This run uses the IHP SG13G2 PDK with a modified .lib file. The gates' delay, capacitance and power values were changed, so the results differ from those of the original IHP SG13G2. The other PDK files (.lef, .gds, wire RC) are unchanged.

`src/rtl/parity_pkg.sv`:
```
// Shared types, default sizes and the round-robin grant helper for the parity scheduler.
package parity_pkg;

  typedef enum logic [1:0] {IDLE, ACCUM, RESP} parity_state_t;

  localparam int N_REQ_DEF = 4;
  localparam int WIDTH_DEF = 32;
  localparam int CHUNK_DEF = 8;
  localparam int MAX_REQ   = 32;

  // First valid requester after 'last', wrapping at n; 0 when nothing is valid.
  function automatic int rr_next(input logic [MAX_REQ-1:0] valid, input int last, input int n);
    int grant;
    int cand;
    grant = 0;
    // Walk from the farthest candidate back so the nearest valid one wins.
    for (int k = MAX_REQ; k >= 1; k--) begin
      if (k <= n) begin
        cand = (last + k) % n;
        if (valid[cand]) grant = cand;
      end
    end
    return grant;
  endfunction

endpackage

```
`src/rtl/parity_unit.sv`:
```
// Combinational CHUNK-bit XOR reduction; the single datapath shared by all requesters.
module parity_unit
  import parity_pkg::*;
#(
  parameter int CHUNK = CHUNK_DEF
) (
  input  logic [CHUNK-1:0] a,
  output logic             y
);

  assign y = ^a;

endmodule

```
`src/rtl/parity_scheduler.sv`:
```
// Round-robin scheduler feeding WIDTH-bit requests chunk by chunk through one shared parity unit.
// Define PARITY_SCHEDULER_ODD_EN to return odd parity instead of the plain XOR reduction.
module parity_scheduler
  import parity_pkg::*;
#(
  parameter int N_REQ = N_REQ_DEF,
  parameter int WIDTH = WIDTH_DEF,
  parameter int CHUNK = CHUNK_DEF
) (
  input  logic                     clock,
  input  logic                     reset,
  input  logic [N_REQ-1:0]         req_valid,
  input  logic [N_REQ*WIDTH-1:0]   req_data,
  output logic [N_REQ-1:0]         req_ready,
  output logic                     rsp_valid,
  input  logic                     rsp_ready,
  output logic                     rsp_parity,
  output logic [$clog2(N_REQ)-1:0] rsp_id,
  output logic                     busy
);

  localparam int NCHUNK = WIDTH / CHUNK;
  localparam int IDX_W  = (NCHUNK > 1) ? $clog2(NCHUNK) : 1;
  localparam int ID_W   = $clog2(N_REQ);

  parity_state_t state_reg, state_next;
  logic [WIDTH-1:0] word_reg, word_next;
  logic [ID_W-1:0]  id_reg, id_next;
  logic [ID_W-1:0]  last_grant_reg, last_grant_next;
  logic             acc_reg, acc_next;
  logic [IDX_W-1:0] idx_reg, idx_next;

  logic [MAX_REQ-1:0] valid_ext;
  logic               any_valid;
  logic [ID_W-1:0]    grant_idx;
  logic [WIDTH-1:0]   req_words [N_REQ];
  logic [CHUNK-1:0]   chunks [NCHUNK];
  logic [CHUNK-1:0]   chunk_sel;
  logic               chunk_par;

  always_comb begin
    valid_ext = '0;
    valid_ext[N_REQ-1:0] = req_valid;
  end

  assign any_valid = |req_valid;
  assign grant_idx = ID_W'(rr_next(valid_ext, int'(last_grant_reg), N_REQ));

  // Grant is offered only while idle, so req_ready is one-hot or zero.
  for (genvar gi = 0; gi < N_REQ; gi++) begin : g_req
    assign req_words[gi] = req_data[gi*WIDTH +: WIDTH];
    assign req_ready[gi] = (state_reg == IDLE) && any_valid && (grant_idx == ID_W'(gi));
  end

  for (genvar gi = 0; gi < NCHUNK; gi++) begin : g_chunk
    assign chunks[gi] = word_reg[gi*CHUNK +: CHUNK];
  end

  assign chunk_sel = chunks[idx_reg];

  parity_unit #(.CHUNK(CHUNK)) u_parity (
    .a (chunk_sel),
    .y (chunk_par)
  );

  always_comb begin
    state_next      = state_reg;
    word_next       = word_reg;
    id_next         = id_reg;
    last_grant_next = last_grant_reg;
    acc_next        = acc_reg;
    idx_next        = idx_reg;
    case (state_reg)
      IDLE: begin
        if (any_valid) begin
          word_next       = req_words[grant_idx];
          id_next         = grant_idx;
          last_grant_next = grant_idx;
          acc_next        = 1'b0;
          idx_next        = '0;
          state_next      = ACCUM;
        end
      end
      ACCUM: begin
        acc_next = acc_reg ^ chunk_par;
        if (idx_reg == IDX_W'(NCHUNK - 1)) begin
          idx_next   = '0;
          state_next = RESP;
        end else begin
          idx_next = idx_reg + IDX_W'(1);
        end
      end
      RESP: begin
        if (rsp_ready) state_next = IDLE;
      end
      default: state_next = IDLE;
    endcase
  end

  always_ff @(posedge clock) begin
    if (reset) begin
      state_reg      <= IDLE;
      word_reg       <= '0;
      id_reg         <= '0;
      last_grant_reg <= ID_W'(N_REQ - 1);
      acc_reg        <= 1'b0;
      idx_reg        <= '0;
    end else begin
      state_reg      <= state_next;
      word_reg       <= word_next;
      id_reg         <= id_next;
      last_grant_reg <= last_grant_next;
      acc_reg        <= acc_next;
      idx_reg        <= idx_next;
    end
  end

  assign rsp_valid = (state_reg == RESP);
  assign rsp_id    = id_reg;
  assign busy      = (state_reg != IDLE);

  // Gated by rsp_valid so the idle value is 0 in both parity senses.
`ifdef PARITY_SCHEDULER_ODD_EN
  assign rsp_parity = rsp_valid & ~acc_reg;
`else
  assign rsp_parity = rsp_valid & acc_reg;
`endif

endmodule
```
`config.mk`:
```
export PLATFORM = ihp-sg13g2
export DESIGN_NAME = parity_scheduler
export DESIGN_NICKNAME = d
export VERILOG_FILES = /design/src/rtl/parity_pkg.sv /design/src/rtl/parity_unit.sv /design/src/rtl/parity_scheduler.sv
export SDC_FILE = /design/constraint.sdc
export NUM_CORES = 1
export LEC_CHECK = 0
export BUFFER_PORTS_ARGS = -buffer_cell sg13g2_buf_2
export CORE_MARGIN = 20
export CORE_UTILIZATION = 45
export CTS_CLUSTER_DIAMETER = 40
export CTS_CLUSTER_SIZE = 8
export DETAILED_ROUTE_END_ITERATION = 8
export GPL_TIMING_DRIVEN = 0
export LIB_FILES = /design/modified/sg13g2_stdcell_typ_1p20V_25C.lib
export PLACE_DENSITY = 0.89
export SYNTH_ARGS = -nofsm -noshare
export SYNTH_HDL_FRONTEND = slang
export SYNTH_SLANG_ARGS = --single-unit
```
`constraint.sdc`:
```
create_clock -name clock -period 1.3 [get_ports clock]
set_clock_uncertainty 0.15 [all_clocks]
set_input_delay 0 -clock clock [delete_from_list [all_inputs] [get_ports clock]]
set_output_delay 0 -clock clock [all_outputs]
set_load 0.01 [all_outputs]
```
`ihp-sg13g2_excerpts/config.mk`:
```
# Excerpt of ihp-sg13g2/config.mk
# The design's config.mk overrides what is set with ?=.
export DONT_USE_CELLS += \
sg13g2_lgcp_1 \
sg13g2_sighold \
sg13g2_slgcp_1 \
sg13g2_dfrbp_2
export CORE_MARGIN ?= 17.5
export PLACE_DENSITY ?= 0.65
export MIN_ROUTING_LAYER    ?= Metal2
export MAX_ROUTING_LAYER    ?= Metal5
```
`ihp-sg13g2_excerpts/tech.lef`:
```
# Excerpt of ihp-sg13g2/lef/sg13g2_tech.lef
LAYER Metal1
  TYPE ROUTING ;
  DIRECTION HORIZONTAL ;
  PITCH 0.42 ;
  WIDTH 0.16 ;
END Metal1
LAYER Metal2
  TYPE ROUTING ;
  DIRECTION VERTICAL ;
  PITCH 0.48 ;
  WIDTH 0.20 ;
END Metal2
LAYER Metal3
  TYPE ROUTING ;
  DIRECTION HORIZONTAL ;
  PITCH 0.42 ;
  WIDTH 0.20 ;
END Metal3
LAYER Metal4
  TYPE ROUTING ;
  DIRECTION VERTICAL ;
  PITCH 0.48 ;
  WIDTH 0.20 ;
END Metal4
LAYER Metal5
  TYPE ROUTING ;
  DIRECTION HORIZONTAL ;
  PITCH 0.42 ;
  WIDTH 0.20 ;
END Metal5
# Excerpt of ihp-sg13g2/lef/sg13g2_stdcell.lef
SITE CoreSite
  CLASS CORE ;
  SIZE 0.48 BY 3.78 ;
END CoreSite
```
`ihp-sg13g2_excerpts/setRC.tcl`:
```
# Excerpt of ihp-sg13g2/setRC.tcl
# kohm/um and pF/um, for estimates until the routed wires are extracted.
set_layer_rc -layer Metal2 -resistance 2.53519E-03 -capacitance 1.69121E-04
set_layer_rc -layer Metal3 -resistance 1.54329E-03 -capacitance 1.82832E-04
set_layer_rc -layer Metal4 -resistance 6.31424E-04 -capacitance 1.66454E-04
set_layer_rc -layer Metal5 -resistance 6.84051E-04 -capacitance 8.57431E-05
set_wire_rc -signal -resistance 2.07259E-03 -capacitance 1.73072E-04
set_wire_rc -clock -resistance 2.48603E-03 -capacitance 1.44812E-04
```
`ihp-sg13g2_excerpts/modified/cells.lib`:
```
/* modified .lib (not the original values) */
/* An excerpt, not the whole library; the values are the modified ones that the flow read. It holds,
   for a selection of cell families, the type with the most instances after synthesis (run 1). Some
   cells of the worst setup path after synthesis (run 1) are included. Some of that path's arcs have
   their delay table, with only the index points near the path's slews and loads. Where several
   tables fit an arc's edges, the slowest sets its delay; tables that set no delay on this path are
   left out. Further tables are examples, with their first few index points only. Other cells,
   attributes and tables are omitted. */
/* /design/modified/sg13g2_stdcell_typ_1p20V_25C.lib (modified) */
library (sg13g2_stdcell_typ_1p20V_25C) {
  delay_model : table_lookup;
  capacitive_load_unit (1,pf);
  leakage_power_unit : "1pW";
  time_unit : "1ns";
  voltage_unit : "1V";
  nom_voltage : 1.2;
  power_lut_template (POWER_7x7ds1) {
    variable_1 : input_transition_time;
    variable_2 : total_output_net_capacitance;
  }
  lu_table_template (TIMING_DELAY_7x7ds1) {
    variable_1 : input_net_transition;
    variable_2 : total_output_net_capacitance;
  }
  power_lut_template (passive_POWER_7x1ds1) {
    variable_1 : input_transition_time;
  }
  cell (sg13g2_a221oi_1) {
    area : 14.5152;
    cell_leakage_power : 202.056;
    pin (Y) {
      direction : "output";
      function : "!((A1*A2)+(B1*B2)+C1)";
      max_capacitance : 0.3;
      timing () {
        related_pin : "A1";
        timing_sense : negative_unate;
        timing_type : combinational;
        cell_rise (TIMING_DELAY_7x7ds1) {
          index_1 ("0.0186, 0.0966");
          index_2 ("0.001, 0.0234");
          values ( \
            "0.111062, 0.319644", \
            "0.140542, 0.351312" \
          );
        }
      }
      internal_power () {
        related_pin : "C1";
        rise_power (POWER_7x7ds1) {
          index_1 ("0.0186, 0.0966, 0.174");
          index_2 ("0.001, 0.0234, 0.039");
          values ( \
            "0.0053117, 0.00575705, 0.00575854", \
            "0.00510748, 0.00541643, 0.00546573", \
            "0.00529932, 0.00542349, 0.00538091" \
          );
        }
      }
    }
    pin (A1) {
      direction : "input";
      capacitance : 0.00290722;
    }
    pin (A2) {
      direction : "input";
      capacitance : 0.00294242;
    }
    pin (B1) {
      direction : "input";
      capacitance : 0.00286604;
    }
    pin (B2) {
      direction : "input";
      capacitance : 0.00296018;
    }
    pin (C1) {
      direction : "input";
      capacitance : 0.00279878;
    }
  }
  cell (sg13g2_and2_1) {
    area : 9.072;
    cell_leakage_power : 291.733;
    pin (X) {
      direction : "output";
      function : "(A*B)";
      max_capacitance : 0.3;
      timing () {
        related_pin : "A";
        timing_sense : positive_unate;
        timing_type : combinational;
        cell_rise (TIMING_DELAY_7x7ds1) {
          index_1 ("0.0186, 0.0966");
          index_2 ("0.001, 0.0234");
          values ( \
            "0.0875127, 0.178308", \
            "0.130003, 0.222083" \
          );
        }
      }
    }
    pin (A) {
      direction : "input";
      capacitance : 0.00302565;
    }
    pin (B) {
      direction : "input";
      capacitance : 0.00301798;
    }
  }
  cell (sg13g2_buf_1) {
    area : 7.2576;
    cell_leakage_power : 214.015;
    pin (X) {
      direction : "output";
      function : "A";
      max_capacitance : 0.3;
    }
    pin (A) {
      direction : "input";
      capacitance : 0.00271607;
    }
  }
  cell (sg13g2_buf_4) {
    area : 14.5152;
    pin (X) {
      direction : "output";
      function : "A";
      max_capacitance : 1.2;
      timing () {
        related_pin : "A";
        timing_sense : positive_unate;
        timing_type : combinational;
        cell_rise (TIMING_DELAY_7x7ds1) {
          index_1 ("0.0186, 0.0966");
          index_2 ("0.001, 0.0936");
          values ( \
            "0.0616505, 0.127431", \
            "0.0979289, 0.164738" \
          );
        }
      }
    }
    pin (A) {
      direction : "input";
      capacitance : 0.00444258;
    }
  }
  cell (sg13g2_dfrbpq_1) {
    area : 48.9888;
    cell_leakage_power : 592.199;
    pin (Q) {
      direction : "output";
      function : "IQ";
      max_capacitance : 0.3;
      timing () {
        related_pin : "CLK";
        timing_sense : non_unate;
        timing_type : rising_edge;
        cell_rise (TIMING_DELAY_7x7ds1) {
          index_1 ("0.0186, 0.0966, 0.174");
          index_2 ("0.001, 0.0234");
          values ( \
            "0.162564, 0.230418", \
            "0.201638, 0.27009", \
            "0.228334, 0.29666" \
          );
        }
      }
    }
    pin (CLK) {
      direction : "input";
      capacitance : 0.00265889;
      internal_power () {
        rise_power (passive_POWER_7x1ds1) {
          index_1 ("0.0186, 0.0966, 0.174");
          values ( \
            "0.0125934, 0.012153, 0.0121831" \
          );
        }
      }
    }
    pin (D) {
      direction : "input";
      capacitance : 0.00136284;
    }
    pin (RESET_B) {
      direction : "input";
      capacitance : 0.00488319;
    }
    ff (IQ,IQN) {
      clear : "RESET_B'";
      clocked_on : "CLK";
      next_state : "D";
    }
  }
  cell (sg13g2_inv_1) {
    area : 5.4432;
    cell_leakage_power : 90.7246;
    pin (Y) {
      direction : "output";
      function : "!(A)";
      max_capacitance : 0.3;
      timing () {
        related_pin : "A";
        timing_sense : negative_unate;
        timing_type : combinational;
        cell_rise (TIMING_DELAY_7x7ds1) {
          index_1 ("0.0186, 0.0966, 0.174");
          index_2 ("0.001, 0.0234");
          values ( \
            "0.0220042, 0.0908397", \
            "0.0426217, 0.136296", \
            "0.0529215, 0.172302" \
          );
        }
      }
    }
    pin (A) {
      direction : "input";
      capacitance : 0.00398576;
    }
  }
  cell (sg13g2_mux2_1) {
    area : 18.144;
    cell_leakage_power : 376.899;
    pin (X) {
      direction : "output";
      function : "(!S*A0)+(S*A1)";
      max_capacitance : 0.3;
      internal_power () {
        related_pin : "S";
        rise_power (POWER_7x7ds1) {
          index_1 ("0.0186, 0.0966, 0.174");
          index_2 ("0.001, 0.0234");
          values ( \
            "0.012889, 0.0134295", \
            "0.0127593, 0.0132724", \
            "0.012715, 0.0131275" \
          );
        }
      }
    }
    pin (A0) {
      direction : "input";
      capacitance : 0.00297519;
    }
    pin (A1) {
      direction : "input";
      capacitance : 0.00308653;
    }
    pin (S) {
      direction : "input";
      capacitance : 0.00540383;
    }
  }
  cell (sg13g2_mux4_1) {
    area : 38.1024;
    pin (X) {
      direction : "output";
      function : "(A0*(!S0*!S1))+(A1*(S0*!S1))+(A2*(!S0*S1))+(A3*(S0*S1))";
      max_capacitance : 0.3;
      timing () {
        related_pin : "S0";
        timing_sense : negative_unate;
        timing_type : combinational;
        when : "(A2 * !A3 * S1)";
        cell_fall (TIMING_DELAY_7x7ds1) {
          index_1 ("0.0186, 0.0966");
          index_2 ("0.001, 0.0234, 0.039");
          values ( \
            "0.231854, 0.328177, 0.376046", \
            "0.278969, 0.375125, 0.423122" \
          );
        }
      }
    }
    pin (A0) {
      direction : "input";
      capacitance : 0.00297717;
    }
    pin (A1) {
      direction : "input";
      capacitance : 0.00295292;
    }
    pin (A2) {
      direction : "input";
      capacitance : 0.00297572;
    }
    pin (A3) {
      direction : "input";
      capacitance : 0.00304181;
    }
    pin (S0) {
      direction : "input";
      capacitance : 0.00882619;
    }
    pin (S1) {
      direction : "input";
      capacitance : 0.00536931;
    }
  }
  cell (sg13g2_nand2_1) {
    area : 7.2576;
    cell_leakage_power : 127.556;
    pin (Y) {
      direction : "output";
      function : "!(A*B)";
      max_capacitance : 0.3;
      timing () {
        related_pin : "A";
        timing_sense : negative_unate;
        timing_type : combinational;
        cell_rise (TIMING_DELAY_7x7ds1) {
          index_1 ("0.0186, 0.0966");
          index_2 ("0.001, 0.0234");
          values ( \
            "0.0238539, 0.0912033", \
            "0.0458909, 0.135989" \
          );
        }
      }
    }
    pin (A) {
      direction : "input";
      capacitance : 0.00346312;
    }
    pin (B) {
      direction : "input";
      capacitance : 0.00357374;
    }
  }
  cell (sg13g2_nor2_1) {
    area : 7.2576;
    cell_leakage_power : 149.262;
    pin (Y) {
      direction : "output";
      function : "!(A+B)";
      max_capacitance : 0.3;
      timing () {
        related_pin : "A";
        timing_sense : negative_unate;
        timing_type : combinational;
        cell_rise (TIMING_DELAY_7x7ds1) {
          index_1 ("0.0186, 0.0966, 0.174");
          index_2 ("0.001, 0.0234");
          values ( \
            "0.0578881, 0.238625", \
            "0.0905426, 0.281575", \
            "0.108286, 0.31905" \
          );
        }
      }
    }
    pin (A) {
      direction : "input";
      capacitance : 0.00319271;
    }
    pin (B) {
      direction : "input";
      capacitance : 0.00306501;
    }
  }
  cell (sg13g2_o21ai_1) {
    area : 9.072;
    cell_leakage_power : 202.624;
    pin (Y) {
      direction : "output";
      function : "!((A1+A2)*B1)";
      max_capacitance : 0.3;
      timing () {
        related_pin : "A2";
        timing_sense : negative_unate;
        timing_type : combinational;
        cell_rise (TIMING_DELAY_7x7ds1) {
          index_1 ("0.0186, 0.0966");
          index_2 ("0.001, 0.0234, 0.039");
          values ( \
            "0.0567293, 0.209873, 0.314024", \
            "0.0852605, 0.244432, 0.348925" \
          );
        }
      }
    }
    pin (A1) {
      direction : "input";
      capacitance : 0.0047876;
    }
    pin (A2) {
      direction : "input";
      capacitance : 0.00474365;
    }
    pin (B1) {
      direction : "input";
      capacitance : 0.00455767;
    }
  }
  cell (sg13g2_or2_1) {
    area : 9.072;
    cell_leakage_power : 173.491;
    pin (X) {
      direction : "output";
      function : "(A+B)";
      max_capacitance : 0.3;
      timing () {
        related_pin : "A";
        timing_sense : positive_unate;
        timing_type : combinational;
        cell_rise (TIMING_DELAY_7x7ds1) {
          index_1 ("0.0186, 0.0966, 0.174");
          index_2 ("0.001, 0.0234, 0.039");
          values ( \
            "0.0868047, 0.188405, 0.255292", \
            "0.144037, 0.246443, 0.313412", \
            "0.180945, 0.284691, 0.351596" \
          );
        }
      }
    }
    pin (A) {
      direction : "input";
      capacitance : 0.0025675;
    }
    pin (B) {
      direction : "input";
      capacitance : 0.002389;
    }
  }
  cell (sg13g2_tiehi) {
    area : 7.2576;
    cell_leakage_power : 77.2279;
    pin (L_HI) {
      direction : "output";
      function : "1";
    }
  }
  cell (sg13g2_xnor2_1) {
    area : 14.5152;
    cell_leakage_power : 459.65;
    pin (Y) {
      direction : "output";
      function : "!(A^B)";
      max_capacitance : 0.3;
      timing () {
        related_pin : "B";
        timing_sense : positive_unate;
        timing_type : combinational;
        when : "A";
        cell_fall (TIMING_DELAY_7x7ds1) {
          index_1 ("0.0186, 0.0966");
          index_2 ("0.001, 0.0234");
          values ( \
            "0.0942413, 0.213779", \
            "0.136185, 0.258884" \
          );
        }
      }
    }
    pin (A) {
      direction : "input";
      capacitance : 0.00556557;
    }
    pin (B) {
      direction : "input";
      capacitance : 0.00503743;
    }
  }
}
```
(results with the modified .lib)
The excerpt's cells in the synthesized netlist (run 1)
Instances and area: a221oi_1 (number 65, area of all instances 943.5 um^2); dfrbpq_1 (number 41, area of all instances 2008.5 um^2); nand2_1 (number 40, area of all instances 290.3 um^2); inv_1 (number 38, area of all instances 206.8 um^2); mux2_1 (number 32, area of all instances 580.6 um^2); xnor2_1 (number 16, area of all instances 232.2 um^2); o21ai_1 (number 13, area of all instances 117.9 um^2); buf_1 (number 10, area of all instances 72.6 um^2); buf_4 (number 9, area of all instances 130.6 um^2); nor2_1 (number 9, area of all instances 65.3 um^2); and2_1 (number 5, area of all instances 45.4 um^2); mux4_1 (number 4, area of all instances 152.4 um^2); or2_1 (number 2, area of all instances 18.1 um^2); tiehi (number 1, area of all instances 7.3 um^2); other types (14) (number 43, area of all instances 498.9 um^2); total (number 328, area of all instances 5370.5 um^2).

Slew, load and delay along the worst setup path after synthesis (run 1)
No wires, ideal clock.

Path kind: register -> register. Clock arrival at the launching flip-flop: 0.0000 ns.

Arc by arc: dfrbpq_1 (pins CLK -> Q, edge in and out rise -> rise, slew at the input 0.0000 ns, load capacitance 0.0046 pF, arc delay 0.1642 ns, output arrival 0.1642 ns); buf_4 (pins A -> X, edge in and out rise -> rise, slew at the input 0.0323 ns, load capacitance 0.0467 pF, arc delay 0.1006 ns, output arrival 0.2648 ns); mux4_1 (pins S0 -> X, edge in and out rise -> fall, slew at the input 0.0547 ns, load capacitance 0.0055 pF, arc delay 0.2731 ns, output arrival 0.5380 ns); xnor2_1 (pins A -> Y, edge in and out fall -> fall, slew at the input 0.0551 ns, load capacitance 0.0050 pF, arc delay 0.1378 ns, output arrival 0.6758 ns); xnor2_1 (pins B -> Y, edge in and out fall -> fall, slew at the input 0.0691 ns, load capacitance 0.0055 pF, arc delay 0.1460 ns, output arrival 0.8218 ns); xnor2_1 (pins A -> Y, edge in and out fall -> fall, slew at the input 0.0728 ns, load capacitance 0.0045 pF, arc delay 0.1453 ns, output arrival 0.9671 ns); o21ai_1 (pins A2 -> Y, edge in and out fall -> rise, slew at the input 0.0721 ns, load capacitance 0.0014 pF, arc delay 0.0788 ns, output arrival 1.0458 ns).

Data arrival time: 1.0458 ns. Required time: 1.0172 ns. Slack: -0.0287 ns.

(results with the modified .lib)
==> results of run 1 <==
-- routing by layer --
layer / vias to the layer above / track usage / share of wire
Metal5: - / 0.00178 / 0.0066
Metal4: 47 / 0.0664 / 0.23
Metal3: 791 / 0.209 / 0.36
Metal2: 2534 / 0.431 / 0.40
Metal1: 1972 / - / -
-- worst paths after layout --
path,start,to,slack (ns),cells after the start
setup reg to reg,last_grant_reg[1],word_reg[2],-0.51,9
hold reg to reg,word_reg[13],word_reg[13],0.22,2
hold / removal,req_data[126],word_reg[30],-0.02,4
setup / recovery,req_valid[3],word_reg[2],-0.55,10
-- per-stage QoR --
stage / cell area (sq um) / instances / hold WS, ns
final: 10600 / 713 / -0.0157
after global placement: 6950 / 510 / 0.0604
after detailed placement: 7150 / 537 / 0.0645
after CTS: 9870 / 693 / -0.0227
after floorplan: 5670 / 368 / -0.0200
after global routing: 10600 / 713 / -0.0261
-- power by group through the flow --
stage               registers, mW  clock network (mW)  logic [mW]
floorplan                    2.22                   0       0.865
global placement             2.23                   0        1.21
detailed placement           2.24                   0        1.30
CTS                          2.23               0.810        1.93
global route                 2.26               0.898        2.58
finish                       2.26               0.866        2.55
-- placed cells by master (no fill, tap or decap), drive strengths merged, types with 9 or more instances in the layout --
cell type | Yosys | routed
tiehi | 1 | 41
inv | 38 | 38
a21oi | 9 | 9
dlygate4sd3 | 0 | 122
mux2 | 32 | 32
nor2 | 9 | 9
buf | 28 | 251
dfrbpq | 41 | 41
nand2 | 40 | 40
xnor2 | 16 | 16
o21ai | 13 | 13
a221oi | 65 | 65
-- timing repair --
action,in CTS,in global routing
hold endpoints to repair,36,5
gates resized for setup,82,66
endpoints found under the setup margin,42,42
hold buffers,116,6
pin swaps,49,51
cloned,0,0
setup buffers,24,15
-- tightest hold or removal path: cells and delay by family --
kind | cells | cell delay (ns)
AO/OA/AOI/OAI | 1 | 0.07
buffers and inverters | 1 | 0.05
multiplexers | 1 | 0.13
AND/OR/NAND/NOR | 1 | 0.05
-- final cells by class --
| cell class | instances | area, sq um |
|---|---|---|
| repair buffers | 329 | 4440 |
| multi-input cells | 220 | 2940 |
| flip-flops and latches | 41 | 2020 |
| fillers | 224 | 971 |
| plain buffers | 28 | 472 |
| tie cells | 41 | 298 |
| inverters | 38 | 218 |
| clock buffers | 16 | 181 |
-- logic make-up (layout without fill, tap and decap cells) --
family          Yosys count  in the layout  synth area share
compound gates           91             91             0.223
xor+xnor                 20             20            0.0541
buf+inv                  66            411             0.102
flops                    41             41             0.374
mux                      36             36             0.136
other cells               1             41           0.00135
simple gates             73             73             0.109
==> impl_metrics.ini, run 1 <==
[outcome]
status = complete, but fails checks
violations = hold timing, setup timing

[logic_synthesis]
syn_inst = 328
seq_area_frac_synth = 0.374
syn-cell-area_sq_mm = 0.00537
yosysUniqueCellTypes = 28
synth_top_area_frac = 0.374
synthTopCellsByArea = dfrbpq_1 (37%), a221oi_1 (18%), mux2_1 (11%)
ys_ff_latch = 41
ys_warn_count = 1
synthFlopType = dfrbpq_1
synth_most_common_cell = a221oi_1
syn_avg_cell_area_sq_um = 16.4
synth_largest_area_cell = dfrbpq_1
netlist_top_cells_count = a221oi_1 (65), dfrbpq_1 (41), nand2_1 (40)

[power]
power_frac_comb = 0.450
p_sw_mw = 1.43
irDropWorstVdd_uv = 11100
p_total_mw = 5.68
p_leak_nw = 367
seqPwrFrac = 0.398
swShare = 0.252
p_int_mw = 4.25
p_clk_frac = 0.153
pwr_density_cell_mw_per_mm2 = 537

[global_routing]
grt_start_max_net_pins = 9
first_global_vias = 4728
grt_pass1_wl_um = 39400
grt_overflow = 0
antenna_found_initial = 0
grt_usage = 0.168

[sta]
timing.slew.headroom = 0.862
period_needed_ns = 1.85
fin_crit_sh = 1.42
rsz0062_at_grt = yes
slew_viol_final = 0
setup_ws_ns = -0.549
whs_ns = -0.0157
tightest_slew_ns = 0.347
drv_fanout = 0
timing.fmax_mhz = 541
finalSetupViolations = 41
setup_tns_ns = -13.45
hold_violations = 1

[detailed_routing]
routed_wl_um = 32700
drt-metal2-wl_um = 13200
remaining_drc_errors = 0
avgRoutedWirePerCell_um = 45.9
num_vias = 5344
drt_first_pass_iters = 7
metal4_length_um = 7460
vias_per_cell = 7.50
first_iter_violations = 770
wl_metal3_um = 11900
antenna_left = 0

[critical_path]
cp.required_ns = 1.15
path_delay_family = compound AO/OA/AOI/OAI gates
worst-path-max-fanout = 8
crit_chain = buf_8 -> buf_1 -> nor2_1 -> o21ai_1 -> o21ai_1 -> a21o_1 -> buf_1 -> buf_4 -> a221oi_1 -> a221oi_1
worst-setup-path-type = input port to register
path_buf_inv = 4
cp_slowest_cell = nor2_1
cp-end-kind = register
start_kind = input port
max_stage_delay_ns = 0.36
arrival_ns = 1.70

[clock_network]
cts_buffer_depth = 2
path_clk_slew_ns = 0.05
cts_max_level = 3
cts_tree = done
clk_latency_ns = 0.21
clockRootBuffer = buf_4
cts_buffers = 9
cts.sinks = 41

[floorplan]
start_util = 0.466
core-area_sq_mm = 0.0115
n_tap_cell = 0
rows = 28
die-width_um = 149
die_h_um = 149
dieArea_sq_mm = 0.0223
ios = 144

[cells_and_area]
area_growth_pct = 96.7
n_antenna_cell = 0
final_nets = 843
drive_above_1_share = 0.362
finish.utilization = 0.916
largest_reg_flops = 32

[min_path]
min_path_type = input port to register

[placed_design]
gp_congestion = 0.609
hpwl_um = 13800
io_buffers = 142
dp_slack_ns = -0.615

[flow_run]
drv_cap = 0
(Power assumes the default switching activity.)
==> run 2: changes to the inputs <==
--- a/config.mk
+++ b/config.mk
@@ -12,8 +12,10 @@
 export CTS_CLUSTER_SIZE = 8
 export DETAILED_ROUTE_END_ITERATION = 8
 export GPL_TIMING_DRIVEN = 0
+export HOLD_SLACK_MARGIN = 0.02
 export LIB_FILES = /design/modified/sg13g2_stdcell_typ_1p20V_25C.lib
 export PLACE_DENSITY = 0.89
+export SETUP_SLACK_MARGIN = 0.05
 export SYNTH_ARGS = -nofsm -noshare
 export SYNTH_HDL_FRONTEND = slang
 export SYNTH_SLANG_ARGS = --single-unit
(results with the modified .lib)
==> impl_metrics.ini, run 2 (same netlist as run 1, synthesis figures left out) <==
[clock_network]
cts_buffer_depth = 2
clockRootBuffer = buf_4
cts_buffers = 9
clk_latency_ns = 0.22
path_clk_slew_ns = 0.05
cts.sinks = 41
cts_max_level = 3
cts_tree = done

[critical_path]
cp.required_ns = 1.18
cp-end-kind = register
arrival_ns = 1.64
r2r-end = word_reg[21]
regToRegSetupSlack_ns = -0.46
rr_startpoint = last_grant_reg[0]
crit_end = word_reg[21]
reg2reg_depth = 10
worst-path-max-fanout = 8
worst-setup-path-type = register to register
startpoint = last_grant_reg[0]
start_kind = register

[cells_and_area]
area_growth_pct = 100
drive_above_1_share = 0.365
layout_commonest_cell = buf_2
finish.utilization = 0.931
largest_reg_flops = 32
final_nets = 859
n_antenna_cell = 0
layout_common_cells = buf_2 (161), dlygate4sd3_1 (127), a221oi_1 (65), buf_1 (44), tiehi (41)
fill_cells = 187

[floorplan]
die_h_um = 149
start_util = 0.466
die-width_um = 149
dieArea_sq_mm = 0.0223
core-area_sq_mm = 0.0115
ios = 144
rows = 28
n_tap_cell = 0

[sta]
hold_violations = 0
drv_fanout = 0
tightest_slew_ns = 0.355
rsz0062_at_grt = yes
timing.fmax_mhz = 569
timing.slew.headroom = 0.858
finalSetupViolations = 42
fin_crit_sh = 1.35
slew_viol_final = 0
period_needed_ns = 1.76
setup_ws_ns = -0.458

[power]
irDropWorstVdd_uv = 5890
p_leak_nw = 365
pwr_density_cell_mw_per_mm2 = 535

[detailed_routing]
num_vias = 5362
drt_first_pass_iters = 4
first_iter_violations = 969
remaining_drc_errors = 0
avgRoutedWirePerCell_um = 43.9
vias_per_cell = 7.36
routed_wl_um = 32000
antenna_left = 0

[global_routing]
antenna_found_initial = 0
grt_start_max_net_pins = 9
first_global_vias = 4696
grt_usage = 0.161
grt_pass1_wl_um = 38000
grt_overflow = 0

[outcome]
violations = setup timing
status = complete, but fails checks

[min_path]
min_path_type = input port to register

[flow_run]
drv_cap = 0

[placed_design]
hpwl_um = 13900
io_buffers = 142
gp_congestion = 0.600
dp_slack_ns = -0.657
[run 2: cell types whose count changed in the layout (fill, tap and decap cells not counted), sizes merged]
cell / before / now
dlygate4sd3: 122 / 127
buf: 251 / 262
[run 2: stage by stage]
step	cells	hold WS [ns]	power [mW]	TNS, ns	cell area, sq um
2_1_floorplan	368	-0.0200	3.10	-0.0203	5690
6_report	729	0.0107	5.74	-13.93	10700
3_5_place_dp	537	0.0611	3.55	-21.98	7170
5_1_grt	729	0.00718	5.80	-14.61	10700
3_3_place_gp	510	0.0609	3.45	-3.27	6980
4_1_cts	703	-0.0351	5.07	-4.61	10100
[run 2: power by group]
part	total (mW)	internal, mW	switching (mW)
Clock	0.905	0.489	0.416
Combinational	2.59	1.65	0.935
Sequential	2.25	2.15	0.101
Total	5.74	4.29	1.45
[run 2: critical path, cell delays in order (launching register included)]
cell	delay [ns]
dfrbpq_2	0.23
o21ai_1	0.06
o21ai_1	0.10
a221oi_1	0.23
buf_4	0.17
buf_8	0.08
buf_16	0.07
buf_8	0.06
mux2_1	0.11
nand2_1	0.09
a221oi_1	0.22
[run 2: repair_timing]
item / 4_1_cts / 5_1_grt
endpoints found under the hold margin: 36 / 9
gates resized for setup: 106 / 43
hold buffers: 118 / 9
setup buffers: 33 / 21
pin swaps: 57 / 56
setup endpoints to repair: 42 / 42
[run 2: cell type report]
| class | instances | area [sq um] | share of cell area |
|---|---|---|---|
| buffer | 28 | 423 | 0.0394 |
| timing repair buffer | 345 | 4630 | 0.431 |
| clock buffer | 16 | 181 | 0.0169 |
| inverter | 38 | 232 | 0.0216 |
| sequential | 41 | 2020 | 0.188 |
| tie | 41 | 298 | 0.0277 |
| multi-input combinational | 220 | 2950 | 0.275 |
[run 2: per-layer routing]
metal   vias up  wire length [um]  GRT usage
Metal1     1999                 -          -
Metal2     2536             13400      0.427
Metal3      769             11800      0.210
Metal4       58              6360     0.0398
Metal5        -               412          0
[run 2: worst min path at each step]
stage | startpoint | end | slack, ns | depth (start not counted)
6_report | req_data[61] | word_reg[29] | 0.01 | 4
5_1_grt | req_data[61] | word_reg[29] | 0.007 | 4
4_1_cts | req_data[22] | word_reg[22] | -0.04 | 4
3_5_place_dp | rsp_ready | state_reg[1] | 0.06 | 3
3_3_place_gp | rsp_ready | state_reg[1] | 0.06 | 3
2_1_floorplan | reset | last_grant_reg[0] | -0.02 | 2
